File: src/rtl/word_mismatch_monitor_pkg.sv
// ============================================================================
// Module : word_mismatch_monitor_pkg
// Brief  : Shared FSM encodings, default parameters and run-length constants
// Rev    : 1.0  initial release
// ============================================================================
`default_nettype none

package word_mismatch_monitor_pkg;

  typedef enum logic [1:0] {
    ST_IDLE  = 2'd0,
    ST_MATCH = 2'd1,
    ST_MISM  = 2'd2,
    ST_ALARM = 2'd3
  } state_t;

  localparam int DEF_W       = 6;
  localparam int DEF_CNT_W   = 8;
  localparam int DEF_RUN_LIM = 3;

  localparam int                RUN_W   = 4;
  localparam logic [RUN_W-1:0]  RUN_MAX = 4'hF;

endpackage

`default_nettype wire

File: src/rtl/word_mismatch_monitor_neq_cmp.sv
// ============================================================================
// Module : word_neq_cmp
// Brief  : Combinational W-bit XOR/OR inequality comparator with diff mask
// Rev    : 1.0  initial release
// ============================================================================
`default_nettype none

module word_neq_cmp #(
  parameter int W = 6
) (
  input  logic [W-1:0] i_a,
  input  logic [W-1:0] i_b,
  output logic         o_neq,
  output logic [W-1:0] o_diff_mask
);

  assign o_diff_mask = i_a ^ i_b;
  assign o_neq       = |o_diff_mask;

endmodule

`default_nettype wire

File: src/rtl/word_mismatch_monitor.sv
// ============================================================================
// Module : word_mismatch_monitor
// Brief  : Registered word-pair mismatch monitor with saturating count, run
//          tracker and sticky back-pressuring alarm. Optional popcount output
//          enabled by macro GUIA08_POPCOUNT_EN.
// Rev    : 1.0  initial release
// ============================================================================
`default_nettype none

module word_mismatch_monitor
  import word_mismatch_monitor_pkg::*;
#(
  parameter int W       = DEF_W,
  parameter int CNT_W   = DEF_CNT_W,
  parameter int RUN_LIM = DEF_RUN_LIM
) (
  input  logic                   clk,
  input  logic                   rst_n,
  input  logic                   i_in_valid,
  output logic                   o_in_ready,
  input  logic [W-1:0]           i_in_a,
  input  logic [W-1:0]           i_in_b,
  input  logic                   i_clear,
  output logic                   o_neq_valid,
  output logic                   o_neq,
  output logic [W-1:0]           o_diff_mask,
  output logic [$clog2(W+1)-1:0] o_diff_bits,
  output logic [CNT_W-1:0]       o_mismatch_count,
  output logic [RUN_W-1:0]       o_run_len,
  output logic                   o_alarm
);

  localparam int               DB_W      = $clog2(W+1);
  localparam logic [RUN_W-1:0] c_run_lim = RUN_W'(RUN_LIM);

  state_t           r_state;
  state_t           w_next_state;
  logic             w_ready;
  logic             w_xfer;
  logic             w_neq;
  logic [W-1:0]     w_diff_mask;
  logic [RUN_W-1:0] w_run_inc;
  logic             w_cnt_sat;

  logic             r_neq_valid;
  logic             r_neq;
  logic [W-1:0]     r_diff_mask;
  logic [CNT_W-1:0] r_count;
  logic [RUN_W-1:0] r_run_len;
  logic             r_alarm;

  word_neq_cmp #(
    .W (W)
  ) u_cmp (
    .i_a         (i_in_a),
    .i_b         (i_in_b),
    .o_neq       (w_neq),
    .o_diff_mask (w_diff_mask)
  );

  // Ready depends on state alone so the producer never sees a valid->ready loop.
  assign w_ready   = (r_state != ST_ALARM);
  assign w_xfer    = i_in_valid & w_ready;
  assign w_run_inc = (r_run_len == RUN_MAX) ? r_run_len : r_run_len + 1'b1;
  assign w_cnt_sat = &r_count;

  always_ff @(posedge clk or negedge rst_n) begin
    if (!rst_n) begin
      r_state <= ST_IDLE;
    end else begin
      r_state <= w_next_state;
    end
  end

  always_comb begin
    w_next_state = r_state;
    if (i_clear) begin
      w_next_state = ST_IDLE;
    end else if (w_xfer) begin
      if (!w_neq) begin
        w_next_state = ST_MATCH;
      end else if (w_run_inc >= c_run_lim) begin
        w_next_state = ST_ALARM;
      end else begin
        w_next_state = ST_MISM;
      end
    end
  end

  always_ff @(posedge clk or negedge rst_n) begin
    if (!rst_n) begin
      r_neq_valid <= 1'b0;
      r_neq       <= 1'b0;
      r_diff_mask <= '0;
      r_count     <= '0;
      r_run_len   <= '0;
      r_alarm     <= 1'b0;
    end else begin
      // A transfer coinciding with clear is consumed but produces no result.
      r_neq_valid <= w_xfer & ~i_clear;
      if (i_clear) begin
        r_neq       <= 1'b0;
        r_diff_mask <= '0;
        r_count     <= '0;
        r_run_len   <= '0;
        r_alarm     <= 1'b0;
      end else if (w_xfer) begin
        r_neq       <= w_neq;
        r_diff_mask <= w_diff_mask;
        if (w_neq) begin
          r_run_len <= w_run_inc;
          if (!w_cnt_sat) begin
            r_count <= r_count + 1'b1;
          end
          if (w_run_inc >= c_run_lim) begin
            r_alarm <= 1'b1;
          end
        end else begin
          r_run_len <= '0;
        end
      end
    end
  end

`ifdef GUIA08_POPCOUNT_EN
  logic [DB_W-1:0] w_popcnt;
  logic [DB_W-1:0] r_diff_bits;

  always_comb begin
    w_popcnt = '0;
    for (int i = 0; i < W; i++) begin
      w_popcnt = w_popcnt + DB_W'(w_diff_mask[i]);
    end
  end

  always_ff @(posedge clk or negedge rst_n) begin
    if (!rst_n) begin
      r_diff_bits <= '0;
    end else if (i_clear) begin
      r_diff_bits <= '0;
    end else if (w_xfer) begin
      r_diff_bits <= w_popcnt;
    end
  end

  assign o_diff_bits = r_diff_bits;
`else
  assign o_diff_bits = {DB_W{1'b0}};
`endif

  assign o_in_ready       = w_ready;
  assign o_neq_valid      = r_neq_valid;
  assign o_neq            = r_neq;
  assign o_diff_mask      = r_diff_mask;
  assign o_mismatch_count = r_count;
  assign o_run_len        = r_run_len;
  assign o_alarm          = r_alarm;

endmodule

`default_nettype wire

File: config.mk
export PLATFORM = ihp-sg13g2
export DESIGN_NAME = word_mismatch_monitor
export DESIGN_NICKNAME = d
export VERILOG_FILES = /design/src/rtl/word_mismatch_monitor_pkg.sv /design/src/rtl/word_mismatch_monitor_neq_cmp.sv /design/src/rtl/word_mismatch_monitor.sv
export SDC_FILE = /design/constraint.sdc
export NUM_CORES = 1
export LEC_CHECK = 0
export ABC_CLOCK_PERIOD_IN_PS = 1400
export BUFFER_PORTS_ARGS = -buffer_cell sg13g2_buf_2
export CAP_MARGIN = 20
export CORE_ASPECT_RATIO = 0.6
export CORE_MARGIN = 20
export CORE_UTILIZATION = 24
export CTS_BUF_LIST = sg13g2_buf_4
export DETAILED_ROUTE_END_ITERATION = 8
export PLACE_DENSITY = 0.46
export SYNTH_ARGS = -nofsm -noshare
export SYNTH_HDL_FRONTEND = slang
export SYNTH_SLANG_ARGS = --single-unit
File: constraint.sdc
create_clock -name clk -period 1.4 [get_ports clk]
set_input_delay 0.28 -clock clk [delete_from_list [all_inputs] [get_ports clk]]
set_output_delay 0.28 -clock clk [all_outputs]
set_load 0.03 [all_outputs]
==> out/qor.yml <==
status:
  outcome: "finished, final reports clean"
global_route:
  grt_pass1_wl_um: 7430
  grt_overflow: 0
  antenna_found_initial: 0
  metal4_usage: 0
  grt_max_degree: 9
  grt.busiest_layer: "Metal2"
  global_route.usage.metal3: 0.0624
  gr-usage-all-layers: 0.0383
  use_metal2: 0.0951
  grt_pass1_vias: 1097
floorplan:
  core.rowCount: 18
  die_area_um2: 17800
  n_tap_cell: 0
  core-area_um2: 8100
  ios: 41
  die_x_um: 159
  initial_core_util: 0.254
  die_y_um: 112
pwr:
  vdd_drop_max_mv: 6.79
  power.total_mw: 1.33
  p_leak_nw: 360
  p_per_area_nw_per_um2: 528
synthesis:
  netlist_top_cells_area: "dfrbpq_1, nor2_1, xor2_1, nand3_1, nor3_1"
  synth_area_um2: 2060
  synth.avg_cell_area_um2: 16.6
  yosysWarnings: 1
  syn_inst: 124
  yosysTopAreaCellShare: 0.524
  ys_types: 28
  yosysSeqAreaShare: 0.524
  synth_ff_type: "dfrbpq_1"
  synth_seq_cells: 22
  yosysTopAreaCell: "dfrbpq_1"
  post-synth-top-count-cell: "dfrbpq_1"
  synth_commonest_cells: "dfrbpq_1, nor2_1, nand3_1, nor3_1"
placed_design:
  place.gp.congestion: 0.513
  dp_hpwl_um: 3870
  io_buffers: 37
  place_inst: 167
sta:
  fmax_mhz: 810
  worstMarginPinSlew_ns: 0.420
  fin_worst_skew_ns: 0.00192
  min_period_ns: 1.23
  rsz0062_at_grt: "no"
  max_slew_margin: 0.833
  post-route-period-util: 0.882
  drv_fanout: 0
  hold_viol: 0
  maxSlewViolCount: 0
  setup_tns_ns: 0
  finalSetupViolCount: 0
route:
  initialDrtViolationCount: 57
  vias: 1029
  viasPerCell: 5.91
  dr.pass1.iters: 4
  drtAntennaViolNets: 0
  wl_per_cell_um: 27.3
  wl_um: 4750
  drc: 0
critical_path:
  crit_end: "o_mismatch_count[5]$_DFFE_PN0P_"
  r2r_cells: 5
  worstSetupPathType: "register to register"
  worstPathArrival_ns: 1.31
  path_max_fanout: 5
  reg2reg_slack_ns: 0.17
  endpoint_kind: "register"
  cp-start-kind: "register"
  crit_start: "o_mismatch_count[3]$_DFFE_PN0P_"
  worstReg2RegEnd: "o_mismatch_count[5]$_DFFE_PN0P_"
  r2r-start: "o_mismatch_count[3]$_DFFE_PN0P_"
  required_ns: 1.47
finish:
  drive_above_1_share: 0.276
  fin_util: 0.311
  layout.cells.non_filler: 174
  syn_to_final_growth_pct: 22.5
  antenna-diode-count: 0
  layout.nets: 190
cts:
  clkSlewWorstSetupHoldPaths_ns: 0.04
  cts.repair.resized: 0
  post-cts-setup-buffer-count: 0
  clk_latency_ns: 0.19
  h-tree-depth: 2
  hold_buffers: 0
  numCtsBuffers: 5
  cts.sinks: 22
  cts_tree: "built"
  cts_root_buf: "buf_4"
  cts_max_path_buffers: 2
hold_path:
  hp-class: "primary input to register"
run:
  cap_violations: 0
-- per-stage QoR --
stage                     instance area, um2  hold WS (ns)  worst slack (ns)
after global routing                    2520         0.244            0.0799
final                                   2520         0.260             0.165
after floorplan                         2070         0.315             0.269
after detailed placement                2430         0.287            0.0367
after global placement                  2430         0.283             0.119
after CTS                               2520         0.247             0.160
-- placed cells by master (no fill, tap or decap), types with 2 or more instances in the layout --
master and n:
nor3_1 8, xnor2_1 2, nand3_1 8, inv_1 9
o21ai_1 3, and2_1 3, buf_1 11, mux2_1 2
a21oi_1 7, nand2_1 5, nor2_1 21, nor2b_1 3
a21oi_2 2, a21o_1 2, xor2_1 6, nand4_1 2
dfrbpq_1 22, a221oi_1 4, buf_2 37, buf_4 5
tielo 3
-- worst min path at each step --
| stage | start | end | slack [ns] | cells after the start |
|---|---|---|---|---|
| after floorplan | r_state[0]$_DFFE_PN0P_ | r_state[0]$_DFFE_PN0P_ | 0.31 | 2 |
| after global placement | o_alarm$_DFFE_PN0P_ | o_alarm$_DFFE_PN0P_ | 0.28 | 2 |
| after detailed placement | o_alarm$_DFFE_PN0P_ | o_alarm$_DFFE_PN0P_ | 0.29 | 2 |
| after CTS | i_clear | o_mismatch_count[0]$_DFFE_PN0P_ | 0.25 | 2 |
| after global routing | i_clear | o_mismatch_count[0]$_DFFE_PN0P_ | 0.24 | 2 |
| final | i_clear | o_mismatch_count[0]$_DFFE_PN0P_ | 0.26 | 2 |
-- cells by family after synthesis --
logic type,share of synthesized area
and+or+nand+nor,0.251
other,0.00353
DFF,0.524
muxes,0.0177
AOI/OAI and AO/OA,0.104
xor gates and xnor gates,0.0565
buffers and inverters,0.0432
-- registers in the layout (all words and copies together) (netlist names) --
signal,count
o_mismatch_count,8
o_diff_mask,6
o_run_len,4
r_state,2
o_alarm,1
o_neq_valid,1
-- routing by layer --
layer   vias up  wire [um]
Metal5        -          0
Metal4        0         61
Metal3       16       2190
Metal2      477       2500
Metal1      536          -
-- power breakdown --
| group | internal [mW] | total, mW | switching [mW] |
|---|---|---|---|
| logic | 0.0561 | 0.152 | 0.0961 |
| registers | 0.883 | 0.898 | 0.0156 |
| clock network | 0.136 | 0.280 | 0.144 |
-- worst max-delay path: stages (launching register included) --
cell and delay [ns]:
dfrbpq_1 0.22, and2_1 0.11, and4_2 0.13, a221oi_1 0.36
nand3_1 0.20, a21oi_2 0.09
-- layout make-up --
class                   count  area, um2
fillers                   541       5580
clock buffers               5       72.6
flip-flops and latches     22       1080
inverters                   7       38.1
tie cells                   3       21.8
clock inverters             2       10.9
repair buffers             48        415
multi-input cells          87        882
Power figures use the tool's default switching activity.
